The PDK used here is IHP SG13G2 with a modified .lib file: the timing, capacitance and power values were changed, while the .lef, .gds and wire RC files are unchanged. All results below are for the modified .lib, and differ from what the original PDK gives.

[config.mk]
export PLATFORM = ihp-sg13g2
export DESIGN_NAME = rcb_frl_tx_link_ctrl
export DESIGN_NICKNAME = d
export VERILOG_FILES = /design/src/rtl/rcb_frl_tx_link_ctrl.sv
export SDC_FILE = /design/constraint.sdc
export NUM_CORES = 1
export LEC_CHECK = 0
export BUFFER_PORTS_ARGS = -buffer_cell sg13g2_buf_4
export CORE_UTILIZATION = 40
export CTS_CLUSTER_SIZE = 8
export DETAILED_ROUTE_END_ITERATION = 12
export LIB_FILES = /design/modified/sg13g2_stdcell_typ_1p20V_25C.lib
export PLACE_DENSITY_LB_ADDON = 0.08
export SYNTH_ARGS = -nofsm -noshare
export SYNTH_HDL_FRONTEND = slang
export SYNTH_SLANG_ARGS = --single-unit
[constraint.sdc]
create_clock -name CLK -period 1.7 [get_ports CLK]
set_clock_uncertainty 0.2 [all_clocks]
set_input_delay 0.17 -clock CLK [delete_from_list [all_inputs] [get_ports CLK]]
set_output_delay 0.17 -clock CLK [all_outputs]
set_load 0.02 [all_outputs]
[src/rtl/rcb_frl_tx_link_ctrl.sv]
// Transmit-side link-training sequencer: drives the training pattern, then a sync
// marker, then user bytes onto the registered serializer lane.
module rcb_frl_tx_link_ctrl #(
    parameter int          TRAIN_CYCLES = 256,
    parameter int          LOCK_TIMEOUT = 4096,
    parameter int          SYNC_LEN     = 4,
    parameter logic [7:0]  SYNC_WORD    = 8'h5A,
    parameter logic [7:0]  IDLE_WORD    = 8'h00
) (
    input  logic       CLK,
    input  logic       RST,
    input  logic       LINK_EN,
    input  logic       RETRAIN,
    input  logic       PEER_LOCKED,
    output logic       TP_RST,
    input  logic [7:0] TP_DATA,
    input  logic [7:0] TX_DATA_IN,
    input  logic       TX_VALID,
    output logic       TX_READY,
    output logic [7:0] DATA_OUT,
    output logic       LINK_UP,
    output logic       TRAIN_ACTIVE,
    output logic       TIMEOUT_ERR
);

    localparam int MAX_P = (TRAIN_CYCLES > LOCK_TIMEOUT)
                         ? ((TRAIN_CYCLES > SYNC_LEN) ? TRAIN_CYCLES : SYNC_LEN)
                         : ((LOCK_TIMEOUT > SYNC_LEN) ? LOCK_TIMEOUT : SYNC_LEN);
    localparam int CNT_W = (MAX_P > 1) ? $clog2(MAX_P) : 1;

    typedef enum logic [2:0] {
        S_OFF,
        S_TRAIN,
        S_WAIT_LOCK,
        S_SYNC,
        S_UP
    } state_t;

    state_t           state_q;
    logic [CNT_W-1:0] cnt_q;
    logic [7:0]       data_q;
    logic             timeout_q;

    logic train_done;
    logic lock_expired;
    logic sync_done;

    assign train_done   = (cnt_q == CNT_W'(TRAIN_CYCLES - 1));
    assign lock_expired = (cnt_q == CNT_W'(LOCK_TIMEOUT - 1));
    assign sync_done    = (cnt_q == CNT_W'(SYNC_LEN - 1));

    // Status outputs depend on the state register alone, so they never glitch with inputs.
    assign TP_RST       = (state_q == S_OFF) || (state_q == S_SYNC) || (state_q == S_UP);
    assign TRAIN_ACTIVE = (state_q == S_TRAIN) || (state_q == S_WAIT_LOCK);
    assign LINK_UP      = (state_q == S_UP);
    assign TX_READY     = (state_q == S_UP);
    assign DATA_OUT     = data_q;
    assign TIMEOUT_ERR  = timeout_q;

    // NOTE: reset here is synchronous (inside the clocked branch), and every state
    // element uses <= so all registers see the pre-edge values of each other.
    always_ff @(posedge CLK) begin
        if (RST) begin
            state_q   <= S_OFF;
            cnt_q     <= '0;
            data_q    <= 8'h00;
            timeout_q <= 1'b0;
        end else begin
            // Lane contents follow the state being left, not the state being entered.
            case (state_q)
                S_TRAIN, S_WAIT_LOCK: data_q <= TP_DATA;
                S_SYNC:               data_q <= SYNC_WORD;
                S_UP:                 data_q <= TX_VALID ? TX_DATA_IN : IDLE_WORD;
                default:              data_q <= 8'h00;
            endcase

            if ((state_q == S_TRAIN) || (state_q == S_WAIT_LOCK) || (state_q == S_SYNC)) begin
                cnt_q <= cnt_q + CNT_W'(1);
            end else begin
                cnt_q <= '0;
            end

            if (!LINK_EN) begin
                state_q   <= S_OFF;
                cnt_q     <= '0;
                data_q    <= 8'h00;
                timeout_q <= 1'b0;
            end else if (RETRAIN && (state_q != S_OFF)) begin
                state_q <= S_TRAIN;
                cnt_q   <= '0;
            end else begin
                case (state_q)
                    S_OFF: begin
                        state_q <= S_TRAIN;
                        cnt_q   <= '0;
                    end
                    S_TRAIN: begin
                        if (train_done) begin
                            state_q <= S_WAIT_LOCK;
                            cnt_q   <= '0;
                        end
                    end
                    S_WAIT_LOCK: begin
                        // Lock is tested first so a coincident timeout is ignored.
                        if (PEER_LOCKED) begin
                            state_q <= S_SYNC;
                            cnt_q   <= '0;
                        end else if (lock_expired) begin
                            state_q   <= S_TRAIN;
                            cnt_q     <= '0;
                            timeout_q <= 1'b1;
                        end
                    end
                    S_SYNC: begin
                        if (!PEER_LOCKED) begin
                            state_q <= S_TRAIN;
                            cnt_q   <= '0;
                        end else if (sync_done) begin
                            state_q <= S_UP;
                            cnt_q   <= '0;
                        end
                    end
                    S_UP: begin
                        if (!PEER_LOCKED) begin
                            state_q <= S_TRAIN;
                            cnt_q   <= '0;
                        end
                    end
                    default: begin
                        state_q <= S_OFF;
                        cnt_q   <= '0;
                    end
                endcase
            end
        end
    end

endmodule

[ihp-sg13g2_excerpts/config.mk]
# Some lines of ihp-sg13g2/config.mk
# The design's config.mk overrides what is set with ?=.
export DONT_USE_CELLS += \
sg13g2_lgcp_1 \
sg13g2_sighold \
sg13g2_slgcp_1 \
sg13g2_dfrbp_2
export CORE_MARGIN ?= 17.5
export PLACE_DENSITY ?= 0.65
export MIN_ROUTING_LAYER    ?= Metal2
export MAX_ROUTING_LAYER    ?= Metal5
[ihp-sg13g2_excerpts/tech.lef]
# Some lines of ihp-sg13g2/lef/sg13g2_tech.lef
LAYER Metal1
  TYPE ROUTING ;
  DIRECTION HORIZONTAL ;
  PITCH 0.42 ;
  WIDTH 0.16 ;
END Metal1
LAYER Metal2
  TYPE ROUTING ;
  DIRECTION VERTICAL ;
  PITCH 0.48 ;
  WIDTH 0.20 ;
END Metal2
LAYER Metal3
  TYPE ROUTING ;
  DIRECTION HORIZONTAL ;
  PITCH 0.42 ;
  WIDTH 0.20 ;
END Metal3
LAYER Metal4
  TYPE ROUTING ;
  DIRECTION VERTICAL ;
  PITCH 0.48 ;
  WIDTH 0.20 ;
END Metal4
LAYER Metal5
  TYPE ROUTING ;
  DIRECTION HORIZONTAL ;
  PITCH 0.42 ;
  WIDTH 0.20 ;
END Metal5
# Some lines of ihp-sg13g2/lef/sg13g2_stdcell.lef
SITE CoreSite
  CLASS CORE ;
  SIZE 0.48 BY 3.78 ;
END CoreSite
[ihp-sg13g2_excerpts/setRC.tcl]
# Some lines of ihp-sg13g2/setRC.tcl
# Resistance in kohm and capacitance in pF, per um of wire. Final timing uses extracted values instead.
set_layer_rc -layer Metal2 -resistance 2.53519E-03 -capacitance 1.69121E-04
set_layer_rc -layer Metal3 -resistance 1.54329E-03 -capacitance 1.82832E-04
set_layer_rc -layer Metal4 -resistance 6.31424E-04 -capacitance 1.66454E-04
set_layer_rc -layer Metal5 -resistance 6.84051E-04 -capacitance 8.57431E-05
set_wire_rc -signal -resistance 2.07259E-03 -capacitance 1.73072E-04
set_wire_rc -clock -resistance 2.48603E-03 -capacitance 1.44812E-04
[ihp-sg13g2_excerpts/modified/cells.lib]
/* modified .lib (not the original values) */
/* Excerpt of the modified library that the flow read. It holds, for a selection of cell families,
   the type with the most instances after synthesis of run 1. It also covers part of the worst setup
   path after layout of run 1. Some of that path's arcs have their delay table, with only the index
   points near the path's slews and loads. Where several tables fit an arc's edges, the slowest sets
   its delay; tables that set no delay on this path are left out. The other tables are samples, cut
   to their first index points. Everything else is left out. */
/* /design/modified/sg13g2_stdcell_typ_1p20V_25C.lib (modified) */
library (sg13g2_stdcell_typ_1p20V_25C) {
  delay_model : table_lookup;
  capacitive_load_unit (1,pf);
  leakage_power_unit : "1pW";
  time_unit : "1ns";
  voltage_unit : "1V";
  nom_voltage : 1.2;
  power_lut_template (POWER_7x7ds1) {
    variable_1 : input_transition_time;
    variable_2 : total_output_net_capacitance;
  }
  lu_table_template (TIMING_DELAY_7x7ds1) {
    variable_1 : input_net_transition;
    variable_2 : total_output_net_capacitance;
  }
  power_lut_template (passive_POWER_7x1ds1) {
    variable_1 : input_transition_time;
  }
  cell (sg13g2_a221oi_1) {
    area : 14.5152;
    pin (Y) {
      direction : "output";
      function : "!((A1*A2)+(B1*B2)+C1)";
      timing () {
        related_pin : "A2";
        timing_sense : negative_unate;
        timing_type : combinational;
        when : "(A1 * B1 * !B2 * !C1)";
        cell_rise (TIMING_DELAY_7x7ds1) {
          index_1 ("0.0186, 0.0966, 0.174, 0.3294");
          index_2 ("0.001, 0.0234, 0.039");
          values ( \
            "0.120993, 0.324645, 0.464619", \
            "0.151866, 0.356799, 0.496985", \
            "0.172839, 0.380686, 0.521096", \
            "0.204232, 0.42385, 0.565903" \
          );
        }
      }
      timing () {
        related_pin : "B1";
        timing_sense : negative_unate;
        timing_type : combinational;
        when : "(A1 * !A2 * B2 * !C1)";
        cell_fall (TIMING_DELAY_7x7ds1) {
          index_1 ("0.0186, 0.0966");
          index_2 ("0.001, 0.0234");
          values ( \
            "0.0466127, 0.143354", \
            "0.0787799, 0.186524" \
          );
        }
      }
    }
    pin (A1) {
      direction : "input";
      capacitance : 0.00311488;
      rise_capacitance : 0.00308831;
      fall_capacitance : 0.00314144;
    }
    pin (A2) {
      direction : "input";
      capacitance : 0.00315259;
      rise_capacitance : 0.0032033;
      fall_capacitance : 0.0031019;
    }
    pin (B1) {
      direction : "input";
      capacitance : 0.00307076;
      rise_capacitance : 0.00306202;
      fall_capacitance : 0.00307949;
    }
    pin (B2) {
      direction : "input";
      capacitance : 0.00317162;
      rise_capacitance : 0.00323951;
      fall_capacitance : 0.00310374;
    }
    pin (C1) {
      direction : "input";
      capacitance : 0.0029987;
      rise_capacitance : 0.00308004;
      fall_capacitance : 0.00291735;
    }
  }
  cell (sg13g2_a22oi_1) {
    area : 10.8486;
    cell_leakage_power : 295.782;
    pin (Y) {
      direction : "output";
      function : "!((A1*A2)+(B1*B2))";
    }
    pin (A1) {
      direction : "input";
      capacitance : 0.00325879;
      rise_capacitance : 0.0032346;
      fall_capacitance : 0.00328298;
    }
    pin (A2) {
      direction : "input";
      capacitance : 0.00325047;
      rise_capacitance : 0.00330441;
      fall_capacitance : 0.00319655;
    }
    pin (B1) {
      direction : "input";
      capacitance : 0.00318976;
      rise_capacitance : 0.0033338;
      fall_capacitance : 0.00304573;
    }
    pin (B2) {
      direction : "input";
      capacitance : 0.00316616;
      rise_capacitance : 0.00323273;
      fall_capacitance : 0.0030996;
    }
  }
  cell (sg13g2_and4_1) {
    area : 14.5152;
    cell_leakage_power : 291.665;
    pin (X) {
      direction : "output";
      function : "(A*B*C*D)";
      timing () {
        related_pin : "A";
        timing_sense : positive_unate;
        timing_type : combinational;
        cell_rise (TIMING_DELAY_7x7ds1) {
          index_1 ("0.0186, 0.0966");
          index_2 ("0.001, 0.0234, 0.039");
          values ( \
            "0.147918, 0.255645, 0.314883", \
            "0.187018, 0.295637, 0.35477" \
          );
        }
      }
    }
    pin (A) {
      direction : "input";
      capacitance : 0.00263044;
      rise_capacitance : 0.0026156;
      fall_capacitance : 0.00264529;
    }
    pin (B) {
      direction : "input";
      capacitance : 0.00277033;
      rise_capacitance : 0.00280859;
      fall_capacitance : 0.00273205;
    }
    pin (C) {
      direction : "input";
      capacitance : 0.00276522;
      rise_capacitance : 0.00281382;
      fall_capacitance : 0.00271663;
    }
    pin (D) {
      direction : "input";
      capacitance : 0.00277406;
      rise_capacitance : 0.00283313;
      fall_capacitance : 0.00271497;
    }
  }
  cell (sg13g2_buf_8) {
    area : 23.5872;
    cell_leakage_power : 1731.73;
    pin (X) {
      direction : "output";
      function : "A";
      timing () {
        related_pin : "A";
        timing_sense : positive_unate;
        timing_type : combinational;
        cell_rise (TIMING_DELAY_7x7ds1) {
          index_1 ("0.0186, 0.0966");
          index_2 ("0.001, 0.1872");
          values ( \
            "0.0703967, 0.162176", \
            "0.118035, 0.211296" \
          );
        }
      }
    }
    pin (A) {
      direction : "input";
      capacitance : 0.00865144;
      rise_capacitance : 0.00879594;
      fall_capacitance : 0.00850695;
    }
  }
  cell (sg13g2_dfrbpq_1) {
    area : 48.9888;
    cell_leakage_power : 638.145;
    pin (Q) {
      direction : "output";
      function : "IQ";
    }
    pin (CLK) {
      direction : "input";
      capacitance : 0.00232653;
      rise_capacitance : 0.00249425;
      fall_capacitance : 0.00213085;
      internal_power () {
        rise_power (passive_POWER_7x1ds1) {
          index_1 ("0.0186, 0.0966");
          values ( \
            "0.0125934, 0.012153" \
          );
        }
      }
    }
    pin (D) {
      direction : "input";
      capacitance : 0.00119248;
      rise_capacitance : 0.00118401;
      fall_capacitance : 0.00120096;
    }
    pin (RESET_B) {
      direction : "input";
      capacitance : 0.00427279;
      rise_capacitance : 0.00428114;
      fall_capacitance : 0.00426584;
    }
    ff (IQ,IQN) {
      clear : "RESET_B'";
      clocked_on : "CLK";
      next_state : "D";
    }
  }
  cell (sg13g2_dfrbpq_2) {
    area : 50.8032;
    pin (Q) {
      direction : "output";
      function : "IQ";
      timing () {
        related_pin : "CLK";
        timing_sense : non_unate;
        timing_type : rising_edge;
        cell_fall (TIMING_DELAY_7x7ds1) {
          index_1 ("0.0186, 0.0966, 0.174");
          index_2 ("0.001, 0.0468");
          values ( \
            "0.201823, 0.277294", \
            "0.247291, 0.322676", \
            "0.277922, 0.353301" \
          );
        }
      }
    }
    pin (CLK) {
      direction : "input";
      capacitance : 0.00233441;
      rise_capacitance : 0.00250242;
      fall_capacitance : 0.0021384;
    }
    pin (D) {
      direction : "input";
      capacitance : 0.00119556;
      rise_capacitance : 0.0011872;
      fall_capacitance : 0.00120392;
    }
    pin (RESET_B) {
      direction : "input";
      capacitance : 0.0043098;
      rise_capacitance : 0.00431851;
      fall_capacitance : 0.00430256;
    }
    ff (IQ,IQN) {
      clear : "RESET_B'";
      clocked_on : "CLK";
      next_state : "D";
    }
  }
  cell (sg13g2_inv_1) {
    area : 5.4432;
    cell_leakage_power : 135.457;
    pin (Y) {
      direction : "output";
      function : "!(A)";
      timing () {
        related_pin : "A";
        timing_sense : negative_unate;
        timing_type : combinational;
        cell_rise (TIMING_DELAY_7x7ds1) {
          index_1 ("0.0186, 0.0966, 0.174");
          index_2 ("0.001, 0.0234");
          values ( \
            "0.0355769, 0.146872", \
            "0.0689118, 0.220366", \
            "0.0855646, 0.278582" \
          );
        }
      }
    }
    pin (A) {
      direction : "input";
      capacitance : 0.00255203;
      rise_capacitance : 0.00259809;
      fall_capacitance : 0.00250598;
    }
  }
  cell (sg13g2_mux2_1) {
    area : 18.144;
    cell_leakage_power : 551.799;
    pin (X) {
      direction : "output";
      function : "(!S*A0)+(S*A1)";
      timing () {
        related_pin : "S";
        timing_sense : negative_unate;
        timing_type : combinational;
        when : "(A0 * !A1)";
        cell_fall (TIMING_DELAY_7x7ds1) {
          index_1 ("0.0186, 0.0966, 0.174");
          index_2 ("0.001, 0.0234");
          values ( \
            "0.218999, 0.323401", \
            "0.271747, 0.376035", \
            "0.30536, 0.409462" \
          );
        }
      }
    }
    pin (A0) {
      direction : "input";
      capacitance : 0.00297519;
      rise_capacitance : 0.00302062;
      fall_capacitance : 0.00292975;
    }
    pin (A1) {
      direction : "input";
      capacitance : 0.00308653;
      rise_capacitance : 0.00313178;
      fall_capacitance : 0.00304128;
    }
    pin (S) {
      direction : "input";
      capacitance : 0.00540383;
      rise_capacitance : 0.00545335;
      fall_capacitance : 0.00535431;
    }
  }
  cell (sg13g2_nand2_1) {
    area : 7.2576;
    cell_leakage_power : 107.244;
    pin (Y) {
      direction : "output";
      function : "!(A*B)";
      timing () {
        related_pin : "A";
        timing_sense : negative_unate;
        timing_type : combinational;
        cell_rise (TIMING_DELAY_7x7ds1) {
          index_1 ("0.0186, 0.0966");
          index_2 ("0.001, 0.0234, 0.039");
          values ( \
            "0.0215821, 0.0825173, 0.123591", \
            "0.0415203, 0.123037, 0.165576" \
          );
        }
      }
    }
    pin (A) {
      direction : "input";
      capacitance : 0.00279935;
      rise_capacitance : 0.00283981;
      fall_capacitance : 0.00275889;
    }
    pin (B) {
      direction : "input";
      capacitance : 0.00288878;
      rise_capacitance : 0.00300315;
      fall_capacitance : 0.00277439;
    }
  }
  cell (sg13g2_nor2_1) {
    area : 7.2576;
    cell_leakage_power : 107.801;
    pin (Y) {
      direction : "output";
      function : "!(A+B)";
      internal_power () {
        related_pin : "B";
        rise_power (POWER_7x7ds1) {
          index_1 ("0.0186, 0.0966");
          index_2 ("0.001, 0.0234, 0.039");
          values ( \
            "0.00208262, 0.00247215, 0.00247449", \
            "0.00200484, 0.002236, 0.00226911" \
          );
        }
      }
    }
    pin (A) {
      direction : "input";
      capacitance : 0.00294946;
      rise_capacitance : 0.00292181;
      fall_capacitance : 0.0029771;
    }
    pin (B) {
      direction : "input";
      capacitance : 0.00283149;
      rise_capacitance : 0.00290299;
      fall_capacitance : 0.00275998;
    }
  }
  cell (sg13g2_nor3_2) {
    area : 16.3296;
    pin (Y) {
      direction : "output";
      function : "!(A+B+C)";
      timing () {
        related_pin : "C";
        timing_sense : negative_unate;
        timing_type : combinational;
        cell_rise (TIMING_DELAY_7x7ds1) {
          index_1 ("0.0186, 0.0966");
          index_2 ("0.001, 0.0468");
          values ( \
            "0.0574094, 0.314372", \
            "0.086214, 0.35072" \
          );
        }
      }
    }
    pin (A) {
      direction : "input";
      capacitance : 0.0055869;
      rise_capacitance : 0.00552309;
      fall_capacitance : 0.00565071;
    }
    pin (B) {
      direction : "input";
      capacitance : 0.00557925;
      rise_capacitance : 0.00557765;
      fall_capacitance : 0.00558084;
    }
    pin (C) {
      direction : "input";
      capacitance : 0.00540469;
      rise_capacitance : 0.00557086;
      fall_capacitance : 0.00523852;
    }
  }
  cell (sg13g2_o21ai_1) {
    area : 9.072;
    cell_leakage_power : 191.226;
    pin (Y) {
      direction : "output";
      function : "!((A1+A2)*B1)";
      timing () {
        related_pin : "A1";
        timing_sense : negative_unate;
        timing_type : combinational;
        cell_rise (TIMING_DELAY_7x7ds1) {
          index_1 ("0.0186, 0.0966, 0.174");
          index_2 ("0.001, 0.0234, 0.039");
          values ( \
            "0.116304, 0.389111, 0.575912", \
            "0.165906, 0.445496, 0.632789", \
            "0.198158, 0.493751, 0.68173" \
          );
        }
      }
    }
    pin (A1) {
      direction : "input";
      capacitance : 0.00354013;
      rise_capacitance : 0.00363739;
      fall_capacitance : 0.00344287;
    }
    pin (A2) {
      direction : "input";
      capacitance : 0.00350763;
      rise_capacitance : 0.00370392;
      fall_capacitance : 0.00331134;
    }
    pin (B1) {
      direction : "input";
      capacitance : 0.00337011;
      rise_capacitance : 0.0034646;
      fall_capacitance : 0.00327562;
    }
  }
  cell (sg13g2_or4_1) {
    area : 14.5152;
    pin (X) {
      direction : "output";
      function : "(A+B+C+D)";
      timing () {
        related_pin : "B";
        timing_sense : positive_unate;
        timing_type : combinational;
        cell_fall (TIMING_DELAY_7x7ds1) {
          index_1 ("0.0186, 0.0966, 0.174");
          index_2 ("0.001, 0.0234");
          values ( \
            "0.181325, 0.268258", \
            "0.207851, 0.294941", \
            "0.227657, 0.315357" \
          );
        }
      }
    }
    pin (A) {
      direction : "input";
      capacitance : 0.00219967;
      rise_capacitance : 0.00221087;
      fall_capacitance : 0.00218848;
    }
    pin (B) {
      direction : "input";
      capacitance : 0.00212258;
      rise_capacitance : 0.00215241;
      fall_capacitance : 0.00209275;
    }
    pin (C) {
      direction : "input";
      capacitance : 0.00209473;
      rise_capacitance : 0.00213806;
      fall_capacitance : 0.00205141;
    }
    pin (D) {
      direction : "input";
      capacitance : 0.00202495;
      rise_capacitance : 0.00211358;
      fall_capacitance : 0.00193631;
    }
  }
  cell (sg13g2_or4_2) {
    area : 16.3296;
    cell_leakage_power : 420.11;
    pin (X) {
      direction : "output";
      function : "(A+B+C+D)";
    }
    pin (A) {
      direction : "input";
      capacitance : 0.00218273;
      rise_capacitance : 0.00219181;
      fall_capacitance : 0.00217365;
    }
    pin (B) {
      direction : "input";
      capacitance : 0.00212086;
      rise_capacitance : 0.00214815;
      fall_capacitance : 0.00209357;
    }
    pin (C) {
      direction : "input";
      capacitance : 0.00209398;
      rise_capacitance : 0.00213539;
      fall_capacitance : 0.00205256;
    }
    pin (D) {
      direction : "input";
      capacitance : 0.00202135;
      rise_capacitance : 0.00211071;
      fall_capacitance : 0.001932;
    }
  }
  cell (sg13g2_tiehi) {
    area : 7.2576;
    cell_leakage_power : 115.552;
    pin (L_HI) {
      direction : "output";
      function : "1";
    }
  }
  cell (sg13g2_xor2_1) {
    area : 14.5152;
    cell_leakage_power : 417.686;
    pin (X) {
      direction : "output";
      function : "(A^B)";
      timing () {
        related_pin : "A";
        timing_sense : non_unate;
        timing_type : combinational;
        cell_rise (TIMING_DELAY_7x7ds1) {
          index_1 ("0.0186, 0.0966");
          index_2 ("0.001, 0.0234, 0.039");
          values ( \
            "0.0804549, 0.261214, 0.385015", \
            "0.119655, 0.306561, 0.430765" \
          );
        }
      }
      internal_power () {
        related_pin : "B";
        rise_power (POWER_7x7ds1) {
          index_1 ("0.0186, 0.0966, 0.174");
          index_2 ("0.001, 0.0234, 0.039");
          values ( \
            "0.00608567, 0.00572708, 0.0055417", \
            "0.00548886, 0.00544131, 0.00532154", \
            "0.00535556, 0.0053737, 0.00528579" \
          );
        }
      }
    }
    pin (A) {
      direction : "input";
      capacitance : 0.00672197;
      rise_capacitance : 0.00680197;
      fall_capacitance : 0.00664195;
    }
    pin (B) {
      direction : "input";
      capacitance : 0.00600866;
      rise_capacitance : 0.00610362;
      fall_capacitance : 0.00591371;
    }
  }
}
The following results are with the modified .lib, not the original.
### Word level (Yosys, flattened, before mapping)

Index checks and enable logic that the tools add are counted.

* register bits after elaboration: 24
* input bits: 22
* output and inout port bits: 13

* add/subtract/negate cells: 1
* equal/unequal tests: 15
* mux-type cells: 18
* bitwise gates (word level): 3
* reductions and logical operators: 13

Operators with widths (count)
* 12-bit 2-to-1 mux: 7
* 12-bit one-hot mux with 4 select lines: 1
* 8-bit one-hot mux with 3 select lines: 1
* 3-bit 2-to-1 mux: 6
* 3-bit one-hot mux with 5 select lines: 1
* 12-bit by 1-bit adder with 12-bit output, second input constant: 1
* 12-bit equality test, second input constant: 1
* 12-bit by 2-bit equality test with 1-bit output, second input constant: 1
* 12-bit by 8-bit equality test with 1-bit output, second input constant: 1
* 4-bit AND reduction: 3
* 8-bit 2-to-1 mux: 1
* 4-bit by 3-bit inequality test with 1-bit output, second input constant: 2
* 3-bit by 2-bit equality test with 1-bit output, second input constant: 2
* 3-bit by 2-bit inequality test with 1-bit output, second input constant: 2
* 3-bit inequality test, second input constant: 2
* 1-bit logical OR: 4
* 2-bit inequality test, second input constant: 2
* 2-bit OR reduction: 2
* 3-bit by 1-bit equality test with 1-bit output, second input constant: 1
* 3-bit equality test, second input constant: 1
* 3-bit zero test: 1
* 1-bit NOT: 3
* 3-bit nonzero test: 1
* 3-bit OR reduction: 1
* 2 further kinds: 2

### Logic depth before layout (Yosys ltp)

Gate-level depths: netlist of run 1.

* depth in word-level cells: 7
* mapped depth: 8
* mapped depth without buffers: 6

### Worst setup path before layout of run 1

OpenSTA, ideal clock, no wires.

* kind: register to register
* start: register state_q[0]
* end: register data_q[1] (netlist: DATA_OUT[1])
* data arrival time: 1213 ps
* required time: 1346 ps
* setup slack: 134 ps
* cell stages (with the launch flop): 9
* buffers on the path: 2
* period minus slack after synthesis: 1566 ps
* path through: dfrbpq_1 -> buf_8 -> nor2_1 -> nand2_1 -> inv_1 -> and2_1 -> buf_2 -> a22oi_1 -> a21oi_1

* elaborated cells between the ends (all ways): 6
* classes of those cells: 4 x eq/ne; 1 x mux; 1 x reduce/logical

RTL lines
* start, declared: line 39 `state_t state_q;`
* start signal, assigned: line 64 `state_q <= S_OFF;`
* start signal, assigned: line 84 `state_q <= S_OFF;`
* start signal, assigned: line 89 `state_q <= S_TRAIN;`
* 3-bit equality test
* net LINK_UP: line 21 `output logic LINK_UP,`
* 8-bit one-hot mux with 3 select lines: line 70 `case (state_q)`
* end signal, assigned: line 73 `S_UP: data_q <= TX_VALID ? TX_DATA_IN : IDLE_WORD;`
* end, declared: line 41 `logic [7:0] data_q;`

The timed path passes the listed nets, and every way through them passes these cells.
A chain may end at the register's enable or synchronous reset.

### Final worst setup path of run 1

* start: register cnt_q[8]
* end: register state_q[0]

* word-level cells in the longest chain between the ends: 3
* elaborated cells between the ends (all ways): 7
* classes of those cells: 6 x eq/ne; 1 x reduce/logical

RTL lines
* start, declared: line 40 `logic [CNT_W-1:0] cnt_q;`
* start signal, assigned: line 78 `cnt_q <= cnt_q + CNT_W'(1);`
* 12-bit by 2-bit equality test with 1-bit output, or another cell as far along: line 50 `assign sync_done = (cnt_q == CNT_W'(SYNC_LEN - 1));`
* 4-bit by 3-bit inequality test with 1-bit output (no line) / 3-bit by 2-bit inequality test with 1-bit output (equally long branches)
* 4-bit AND reduction (no line) (*)

Mark *: on every way between the ends. The rest lies on a longest branch, timed or not.

### Use of the excerpt's cells after synthesis of run 1

Cells by type
* dfrbpq_1: count 24, total area 1175.7 µm²
* nor2_1: count 24, total area 174.2 µm²
* nand2_1: count 10, total area 72.6 µm²
* a22oi_1: count 9, total area 97.6 µm²
* xor2_1: count 8, total area 116.1 µm²
* inv_1: count 4, total area 21.8 µm²
* buf_8: count 3, total area 70.8 µm²
* o21ai_1: count 3, total area 27.2 µm²
* or4_2: count 2, total area 32.7 µm²
* a221oi_1: count 2, total area 29.0 µm²
* mux2_1: count 1, total area 18.1 µm²
* nor3_2: count 1, total area 16.3 µm²
* and4_1: count 1, total area 14.5 µm²
* or4_1: count 1, total area 14.5 µm²
* tiehi: count 1, total area 7.3 µm²
* types not in the excerpt (18): count 50, total area 517.1 µm²
* all cells: count 144, total area 2405.6 µm²

### Slew, load and delay along the final worst setup path of run 1

Extracted parasitics: loads include the wires, and delays are computed at the effective capacitance, not at the whole load.

* kind: register to register
* launch clock arrival: 0.2573 ns

Arcs
* dfrbpq_2: arc CLK->Q, edges rise->fall, input wire delay 0.0000 ns, slew at the input 0.0664 ns, fanout 6, load 0.0256 pF, arc delay 0.2699 ns, arrival at the output 0.5272 ns
* or4_1: arc B->X, edges fall->fall, input wire delay 0.0003 ns, slew at the input 0.0625 ns, fanout 4, load 0.0180 pF, arc delay 0.2622 ns, arrival at the output 0.7897 ns
* nor3_2: arc C->Y, edges fall->rise, input wire delay 0.0002 ns, slew at the input 0.0924 ns, fanout 1, load 0.0046 pF, arc delay 0.1053 ns, arrival at the output 0.8952 ns
* a221oi_1: arc B1->Y, edges rise->fall, input wire delay 0.0000 ns, slew at the input 0.0939 ns, fanout 3, load 0.0118 pF, arc delay 0.1295 ns, arrival at the output 1.0248 ns
* a221oi_1: arc A2->Y, edges fall->rise, input wire delay 0.0001 ns, slew at the input 0.1210 ns, fanout 1, load 0.0069 pF, arc delay 0.2125 ns, arrival at the output 1.2374 ns
* mux2_1: arc S->X, edges rise->fall, input wire delay 0.0000 ns, slew at the input 0.1559 ns, fanout 1, load 0.0027 pF, arc delay 0.3052 ns, arrival at the output 1.5427 ns

* data arrival time: 1.5427 ns
* required time: 1.6204 ns
* setup slack: 0.0776 ns

The following results are with the modified .lib, not the original.
==> key figures, run 1 <==
Worst setup path
  • Critical path class: flop to flop
  • CP Capture Type: flop
  • Crit path arrival time: around 1.5 ns
  • CP startpoint kind: flop
  • WP data required: roughly 1.6 ns
  • R2R setup slack: 0.08 ns
  • Critical-path maximum fanout: 6

Pwr
  • Seq pwr share: 72.4%
  • Sw Ratio: a little over an eighth
  • Max IR drop VDD: about 2.9 mV
  • Power per cell area: approximately 350 mW/mm^2
  • Comb power frac: 8.8%
  • Int Power: between 1 and 1.5 mW
  • Cell leakage power: 339 nW
  • Clk pwr share: 18.8%
  • Sw power: around 0.16 mW
  • Total Power: approximately 1.2 mW

Floorplanning
  • DIE AREA: between 0.01 and 0.015 sq mm
  • Placeable Area: just under 0.006 sq mm
  • I/O pin count: 35
  • Die W: between 100 and 150 microns
  • Core Rows: 20
  • Initial core utilization: about two fifths
  • DIE HEIGHT: around 110 microns
  • Tap Count: 0

STA
  • Final Hold Viols: 0
  • Max-fanout violation count: 0
  • Final Cycle Share: a little over nine tenths
  • # setup viols final: 0
  • Setup ws final: ~0.078 ns
  • Slew Limit Fails: 0
  • Worst-Margin Slew: 0.243 ns
  • Slew HR: around 90%
  • Max Clock Freq: 616 MHz
  • Min Tclk post-route: between 1.5 and 2 ns

Final layout
  • Fillers: 330
  • Nets: ~250
  • Synth-to-Final Area Change: 43.4%
  • Multi-input logic area: about 0.0011 sq mm
  • FF/Latch Area: 0.00118 sq mm
  • Share of cells above drive strength 1: approximately 24%
  • N_diodes: 0

Run status
  • Status: completed

Drt
  • DR iter-0 viols: between 60 and 70
  • ANT nets after route: 0
  • DRC violations left: 0
  • Pre-antenna DRT Iters: 4
  • Vias/cell: 5.52
  • Vias post-DR: about 1.3k
  • WL/cell: between 20 and 25 microns
  • Final WL: about 5100 microns

Yosys
  • Mapped Avg Cell Area: ~17 sq um
  • Sequential fraction of the synthesis area: roughly 49%
  • Mapped cell area: ~0.0024 sq mm
  • Number of synthesis warnings: 1
  • Netlist cell types: 33
  • Leading area contributor after synthesis: dfrbpq_1
  • Cells after Synth: 144
  • Largest cells by area after synthesis: dfrbpq_1 (49%), nor2_1 (7.2%), xor2_1 (4.8%), a22oi_1 (4.1%), a21oi_1 (3.4%)
  • Post-synth top area share: between 40% and 50%
  • #FFs+latches synth: 24
  • Post-synth top cells: dfrbpq_1 (24), nor2_1 (24), nand2_1 (10), a21oi_1 (9), a22oi_1 (9)
  • Top FF cell, synth: dfrbpq_1

CTS
  • Skew-Pair Late Insertion Delay: between 0.2 and 0.3 ns
  • Root Driver: buf_4
  • CTS sink count: 24
  • CTS clk-pin slew, worst paths: about 0.070 ns
  • CTS tree: built
  • Number of H-tree levels: 2
  • Clk buf depth: 2
  • Total CTS buffers: 5

Global routing
  • First-pass GRT wire length: between 8000 and 9000 microns
  • Total GRT Usage: under 10%
  • Total gr overflow: 0
  • Number of global-route vias before repair: around 1.3k
  • Largest net degree at the start of global routing: 9
  • Antenna violations before repair: 0

Place
  • Post-DP HPWL: 3580 microns
  • Global placer's final weighted congestion: about 0.45
  • Number of buffers added on ports: 34
  • Pre-CTS WS: slightly above 0.04 ns

Flow run
  • Max cap viols: 0

Min path
  • Hold WC Path Type: input pin to flop
-- logic make-up (layout without fill, tap and decap cells) --
family / Yosys count / in the layout / synth area share [%]
AOI/OAI and AO/OA: 26 / 26 / 11.4
xor gates and xnor gates: 12 / 12 / 7.24
buffers and inverters: 12 / 75 / 5.51
DFF: 24 / 24 / 48.9
muxes: 1 / 1 / 0.754
other: 1 / 24 / 0.302
and+or+nand+nor: 68 / 68 / 25.9
-- state kept, by name (all words and copies together), names as in the netlist --
name	cells
TIMEOUT_ERR	1
state_q	3
cnt_q	12
DATA_OUT	8
-- path summary, 6_finish.rpt --
path                                          startpoint                  endpoint  depth (start not counted)
worst min register to register  TIMEOUT_ERR$_SDFFE_PP0P_  TIMEOUT_ERR$_SDFFE_PP0P_                          2
worst max register to register       cnt_q[8]$_SDFF_PP0_   state_q[0]$_SDFFE_PP0P_                          5
worst max-delay path                 cnt_q[8]$_SDFF_PP0_   state_q[0]$_SDFFE_PP0P_                          5
worst min-delay path                                 RST   state_q[2]$_SDFFE_PP0P_                          3
-- power by group through the flow --
stage          registers [mW]  clock network, mW  logic [mW]
4_1_cts                 0.872              0.230       0.104
5_1_grt                 0.872              0.261       0.115
6_report                0.874              0.227       0.107
3_5_place_dp            0.887                  0      0.0767
3_3_place_gp            0.887                  0      0.0764
2_1_floorplan           0.886                  0      0.0400
-- layout by cell type (no fill, tap or decap), types with 2 or more instances in the layout --
cell type      count
nand3_1            3
buf_2              2
buf_4             39
tiehi             24
or4_2              2
dfrbpq_1          19
a22oi_1            9
nand2b_1           2
nor2_1            23
inv_1              3
xnor2_1            4
a21o_1             3
nor4_1             6
xor2_1             8
buf_1             12
nor3_2             2
a21oi_1            9
a221oi_1           2
dfrbpq_2           5
nand2_1           10
nand4_1            5
dlygate4sd3_1     18
o21ai_1            3
nor3_1             4
-- metal layers --
layer / wire, microns / part of all wire, % / global-route usage, % / vias up
Metal1: - / - / - / 675
Metal2: 2730 / 54 / 15.2 / 558
Metal4: 162 / 3.2 / 0.0382 / 0
Metal3: 2210 / 43 / 8.99 / 36
Metal5: 0 / 0 / 0 / -
-- worst max-delay path: stages, from the launching register on --
cell,delay [ns]
dfrbpq_2,0.27
or4_1,0.26
nor3_2,0.11
a221oi_1,0.13
a221oi_1,0.21
mux2_1,0.31
-- timing repair --
| action | CTS | global route |
|---|---|---|
| endpoints found under the hold margin | 11 | 0 |
| setup buffers | 0 | 2 |
| setup endpoints to repair | 2 | 9 |
| pin swaps | 0 | 3 |
| resized for setup | 1 | 8 |
| hold buffers | 18 | 0 |
-- through the flow --
step | TNS [ns] | area (sq um) | instances | utilization [%] | hold slack (ns)
6_report | 0 | 3450 | 230 | 59.0 | 0.00483
5_1_grt | -0.0373 | 3450 | 230 | 59.0 | 0.00570
4_1_cts | 0 | 3410 | 228 | 58.4 | 0.00429
3_5_place_dp | 0 | 3040 | 205 | 52.1 | 0.136
3_3_place_gp | 0 | 3040 | 205 | 52.1 | 0.131
2_1_floorplan | 0 | 2570 | 167 | - | 0.0975
-- final cells by class --
type | instances | share of cell area (%)
sequential | 24 | 34.4
multi-input combinational | 107 | 31.9
timing repair buffer | 66 | 25.9
tie | 24 | 5.05
clock buffer | 5 | 2.10
inverter | 4 | 0.684
Note: power is estimated with default switching activity, not from simulation.
==> run 2, diff against run 1 <==
==> constraint.sdc (replaced) <==
create_clock -name CLK -period 1.7 [get_ports CLK]
set_clock_uncertainty 0.2 [all_clocks]
set_input_delay 0.17 -clock CLK [delete_from_list [all_inputs] [get_ports CLK]]
set_output_delay 0.17 -clock CLK [all_outputs]
set_load 0.01 [all_outputs]
The following results are with the modified .lib, not the original.
==> key figures, run 2 (synthesis results as in run 1) <==
Worst setup path
  • Crit-path cells: or4_1 -> nor3_2 -> a221oi_1 -> a221oi_1 -> mux2_1
  • Crit path top cell by count: a221oi_1
  • Worst path bufs/invs: 0
  • Critical-path maximum fanout: 6
  • Crit-path max cell delay: approximately 0.31 ns
  • Largest delay share family, worst path: simple AND/OR/NAND/NOR gates
  • Critical path class: flop to flop
  • CP Capture Type: flop
  • Slowest cell on crit path: mux2_1
  • R2R setup slack: between 0.07 and 0.08 ns
  • Worst R2R Start: cnt_q[8]$_SDFF_PP0_
  • RR Endpoint: state_q[0]$_SDFFE_PP0P_
  • Crit path arrival time: ~1.5 ns
  • CP startpoint kind: flop
  • WP data required: between 1.5 and 2 ns
  • Worst R2R Path Depth: 5

Drt
  • DRC violations left: 0
  • Pre-antenna DRT Iters: 4
  • Vias post-DR: 1269
  • DR iter-0 viols: 61
  • WL/cell: roughly 22 microns
  • Final WL: approximately 5100 microns
  • Vias/cell: ~5.5
  • ANT nets after route: 0

Floorplanning
  • Placeable Area: roughly 0.0058 sq mm
  • I/O pin count: 35
  • Initial core utilization: just over 40%
  • DIE HEIGHT: roughly 110 microns
  • Die W: ~110 microns
  • DIE AREA: about 0.013 sq mm
  • Core Rows: 20
  • Tap Count: 0

Final layout
  • Nets: around 250
  • Top reg by flops: cnt_q
  • Commonest non-fill, non-tap cell in the layout: buf_4
  • Synth-to-Final Area Change: 43.3%
  • Most frequent cells in the layout: buf_4 (39), tiehi (24), nor2_1 (23)
  • N_diodes: 0
  • Largest register FFs: 12
  • Share of cells above drive strength 1: 23.9%

Global routing
  • Metal4 Usage GRT: less than 1%
  • Largest net degree at the start of global routing: 9
  • Total GRT Usage: under 10%
  • Total gr overflow: 0
  • Metal3 Use GR: about 9.0%
  • GRT Max-Usage Layer: Metal2
  • First-pass GRT wire length: about 8100 microns
  • Number of global-route vias before repair: 1291
  • Antenna violations before repair: 0
  • Metal2 GRT Util: about 15%

Min path
  • WHS Path Cells: 3
  • Worst Hold Path EP: state_q[2]$_SDFFE_PP0P_
  • Hold Crit Start: RST
  • Hold WC Path Type: input pin to flop

Flow run
  • Max cap viols: 0

STA
  • # setup viols final: 0
  • Final Cycle Share: 95.4%
  • Slew HR: between 90% and 100%
  • Max Clock Freq: 617 MHz
  • Max-fanout violation count: 0
  • Min Tclk post-route: roughly 1.6 ns
  • Final Hold Viols: 0
  • Post-route setup TNS: 0 ns
  • Worst-Margin Slew: 0.243 ns
  • Slew Limit Fails: 0

Pwr
  • Power per cell area: 350 mW/mm^2
  • Sw Ratio: roughly an eighth
  • Sw power: roughly 0.16 mW
  • Clk pwr share: about a fifth
  • Comb power frac: 8.7%
  • Int Power: ~1.0 mW
  • Max IR drop VDD: 2.93 mV
  • Total Power: ~1.2 mW
  • Seq pwr share: about 73%
  • Cell leakage power: between 300 and 400 nW

CTS
  • CTS tree: built
  • Root Driver: buf_4
  • CTS sink count: 24
  • CTS clk-pin slew, worst paths: approximately 0.070 ns
  • Total CTS buffers: 5
  • Skew-Pair Late Insertion Delay: approximately 0.26 ns
  • Number of H-tree levels: 2
  • Clk buf depth: 2

Place
  • Post-DP HPWL: 3580 microns
  • Global placer's final weighted congestion: between 0.4 and 0.5
  • Number of buffers added on ports: 34

Run status
  • Status: completed
[run 2: cell types whose count changed in the layout (fill, tap and decap cells not counted)]
cell,delta
inv_2,-1
inv_1,+1
[run 2: worst max path at each step]
stage,startpoint,to,slack (ns),depth (start not counted)
after detailed placement,cnt_q[2]$_SDFF_PP0_,state_q[0]$_SDFFE_PP0P_,0.04,5
after global routing,cnt_q[3]$_SDFF_PP0_,state_q[1]$_SDFFE_PP0P_,-0.03,6
after CTS,state_q[1]$_SDFFE_PP0P_,LINK_UP,0.01,5
after global placement,cnt_q[2]$_SDFF_PP0_,state_q[0]$_SDFFE_PP0P_,0.05,5
after floorplan,cnt_q[0]$_SDFF_PP0_,state_q[0]$_SDFFE_PP0P_,0.18,5
final,cnt_q[8]$_SDFF_PP0_,state_q[0]$_SDFFE_PP0P_,0.08,5
[run 2: routing by layer]
metal	wire, microns	vias up
Metal2	2730	558
Metal3	2210	36
Metal5	0	-
Metal1	-	675
Metal4	162	0
[run 2: cell type report]
cell class / count / area, sq um
Tie cell: 24 / 174
Sequential cell: 24 / 1180
Clock buffer: 5 / 72.6
Inverter: 4 / 21.8
Fill cell: 329 / 2400
Timing Repair Buffer: 66 / 893
Multi-Input combinational cell: 107 / 1100
[run 2: per-stage QoR]
stage / hold slack (ns) / instance area [sq um] / setup WS (ns) / std cells / util (%)
final: 0.00483 / 3450 / 0.0781 / 230 / 59.0
after global routing: 0.00570 / 3450 / -0.0314 / 230 / 59.0
after CTS: 0.00429 / 3410 / 0.0102 / 228 / 58.4
after detailed placement: 0.136 / 3040 / 0.0414 / 205 / 52.1
after global placement: 0.131 / 3040 / 0.0456 / 205 / 52.1
after floorplan: 0.0971 / 2570 / 0.182 / 167 / -
[run 2: power by group through the flow]
stage	clock (mW)	sequential, mW	combinational, mW
2_1_floorplan	0	0.886	0.0387
3_3_place_gp	0	0.887	0.0746
3_5_place_dp	0	0.887	0.0749
4_1_cts	0.230	0.872	0.102
5_1_grt	0.261	0.872	0.113
6_report	0.227	0.874	0.105
[run 2: what timing repair did]
item | CTS | global route
hold endpoints to repair | 11 | 0
resized for setup | 0 | 8
setup buffers | 0 | 2
endpoints found under the setup margin | 0 | 15
hold buffers | 18 | 0
[run 2: worst min-delay path, stage by stage]
cell and delay (ns):
buf_4 0.08, nand2b_2 0.11, nor4_1 0.06
==> run 3, diff against run 2 <==
--- a/config.mk
+++ b/config.mk
@@ -6,6 +6,8 @@
 export NUM_CORES = 1
 export LEC_CHECK = 0
 export BUFFER_PORTS_ARGS = -buffer_cell sg13g2_buf_4
+export CELL_PAD_IN_SITES_DETAIL_PLACEMENT = 1
+export CELL_PAD_IN_SITES_GLOBAL_PLACEMENT = 1
 export CORE_UTILIZATION = 40
 export CTS_CLUSTER_SIZE = 8
 export DETAILED_ROUTE_END_ITERATION = 12
The following results are with the modified .lib, not the original.
==> key figures, run 3 (synthesis results as in run 1) <==
Final layout
  • Most frequent cells in the layout: buf_4 (39), tiehi (24), nor2_1 (22)
  • Commonest non-fill, non-tap cell in the layout: buf_4
  • Top reg by flops: cnt_q
  • Nets: 258
  • Share of cells above drive strength 1: between 20% and 30%
  • Synth-to-Final Area Change: 45.3%
  • N_diodes: 0
  • Fillers: slightly above 400
  • Largest register FFs: 12
  • Fin area: around 0.0035 sq mm
  • Post-Layout Cell Count: around 230

STA
  • Max Clock Freq: just under 600 MHz
  • Max-fanout violation count: 0
  • Final Hold Viols: 0
  • Setup ws final: about 0.011 ns
  • Final Cycle Share: between 90 and 100%
  • Post-route setup TNS: 0 ns
  • Worst-Margin Slew: 0.266 ns
  • RSZ-0062 raised after global routing: true
  • # setup viols final: 0
  • Slew Limit Fails: 0
  • Slew HR: 89.4%
  • Min Tclk post-route: roughly 1.7 ns

Place
  • Post-place instance area: roughly 0.0031 sq mm
  • Post-DP HPWL: around 4300 microns
  • Global placer's final weighted congestion: 0.436
  • Cells after DPL: roughly 200
  • Pre-CTS WS: -0.0151 ns
  • Number of buffers added on ports: 34

Drt
  • Vias post-DR: approximately 1.3k
  • DR iter-0 viols: 48
  • Final WL: 5810 microns
  • WL/cell: about 25 microns
  • DRC violations left: 0
  • Pre-antenna DRT Iters: 5
  • ANT nets after route: 0
  • Vias/cell: between 5 and 6

Global routing
  • Total GRT Usage: 6.49%
  • Number of global-route vias before repair: around 1.3k
  • Largest net degree at the start of global routing: 9
  • Total gr overflow: 0
  • Antenna violations before repair: 0
  • First-pass GRT wire length: about 8900 microns

Worst setup path
  • Crit-path max cell delay: between 0.3 and 0.4 ns
  • Slowest cell on crit path: mux2_1
  • WP data required: between 1.5 and 2 ns
  • CP Capture Type: flop
  • Crit-path cells: or4_1 -> nor3_2 -> a221oi_1 -> a221oi_1 -> mux2_1
  • Worst R2R Start: cnt_q[11]$_SDFF_PP0_
  • Origin of the worst setup path: cnt_q[11]$_SDFF_PP0_
  • Critical path class: flop to flop
  • Critical-path maximum fanout: 4
  • Crit path arrival time: ~1.6 ns
  • Crit path top cell by count: a221oi_1
  • CP startpoint kind: flop

CTS
  • Skew-Pair Late Insertion Delay: approximately 0.25 ns
  • Clk buf depth: 2
  • Total CTS buffers: 5
  • CTS clk-pin slew, worst paths: 0.06 ns
  • Number of H-tree levels: 2
  • CTS sink count: 24
  • CTS tree: built
  • Root Driver: buf_4

Floorplanning
  • Core Rows: 20
  • DIE AREA: 0.0127 sq mm
  • Placeable Area: just under 0.006 sq mm
  • Initial core utilization: 41.2%
  • Tap Count: 0
  • I/O pin count: 35
  • Die W: between 100 and 150 microns
  • DIE HEIGHT: around 110 microns

Pwr
  • Cell leakage power: around 290 nW
  • Comb power frac: roughly 9%
  • Sw power: 0.159 mW
  • Max IR drop VDD: between 1.5 and 2 mV
  • Power per cell area: ~340 mW/mm^2
  • Int Power: 1.04 mW
  • Clk pwr share: between 10% and 20%
  • Sw Ratio: a little over an eighth
  • Seq pwr share: between 70% and 80%

Flow run
  • Max cap viols: 0

Min path
  • Hold WC Path Type: input pin to flop
  • Hold Crit Start: TP_DATA[3]

Run status
  • Status: completed
==> run 3: critical path, delay by kind of cell (launching register included) <==
| kind | cells | cell delay [ns] |
|---|---|---|
| multiplexers | 1 | 0.33 |
| AND/OR/NAND/NOR | 2 | 0.39 |
| flip-flops | 1 | 0.25 |
| AO/OA/AOI/OAI | 2 | 0.39 |
==> run 3: power groups by stage <==
stage	clock network, mW	logic, mW	registers (mW)
global route	0.257	0.117	0.871
finish	0.223	0.108	0.873
global placement	0	0.0757	0.886
floorplan	0	0.0387	0.886
detailed placement	0	0.0792	0.886
CTS	0.229	0.103	0.872
==> run 3: layout make-up <==
type,instances,area (sq um),share of cell area [%]
multi-input cells,107,1140,32.7
inverters,4,23.6,0.675
clock buffers,5,72.6,2.08
flip-flops and latches,24,1180,33.9
tie cells,24,174,4.98
repair buffers,70,898,25.7
==> run 3: through the flow <==
step	hold slack (ns)	util [%]	power, mW
finish	0.00368	59.8	1.20
global route	0.00623	59.8	1.24
CTS	0.00483	57.9	1.20
detailed placement	0.135	52.2	0.965
global placement	0.133	52.2	0.961
floorplan	0.0971	-	0.924
==> run 3: final timing paths <==
path | endpoint | slack (ns) | cells past startpoint
hold reg to reg | TIMEOUT_ERR$_SDFFE_PP0P_ | 0.15 | 2
setup / recovery | state_q[0]$_SDFFE_PP0P_ | 0.01 | 5
setup reg to reg | state_q[0]$_SDFFE_PP0P_ | 0.01 | 5
hold / removal | DATA_OUT[3]$_SDFF_PP0_ | 0.004 | 3
==> run 3: routing by layer <==
| layer | vias to the layer above | routed length [microns] | GRT usage [%] |
|---|---|---|---|
| Metal1 | 683 | - | - |
| Metal2 | 596 | 3420 | 18.0 |
| Metal3 | 34 | 2190 | 8.93 |
| Metal4 | 6 | 170 | 0.191 |
| Metal5 | - | 27 | 0 |
==> run 3: timing repair <==
action | in CTS | in global routing
endpoints found under the hold margin | 10 | 0
setup buffers | 0 | 8
hold buffers | 15 | 0
pin swaps | 0 | 8
setup endpoints to repair | 3 | 19
cloned | 0 | 0
resized for setup | 2 | 15
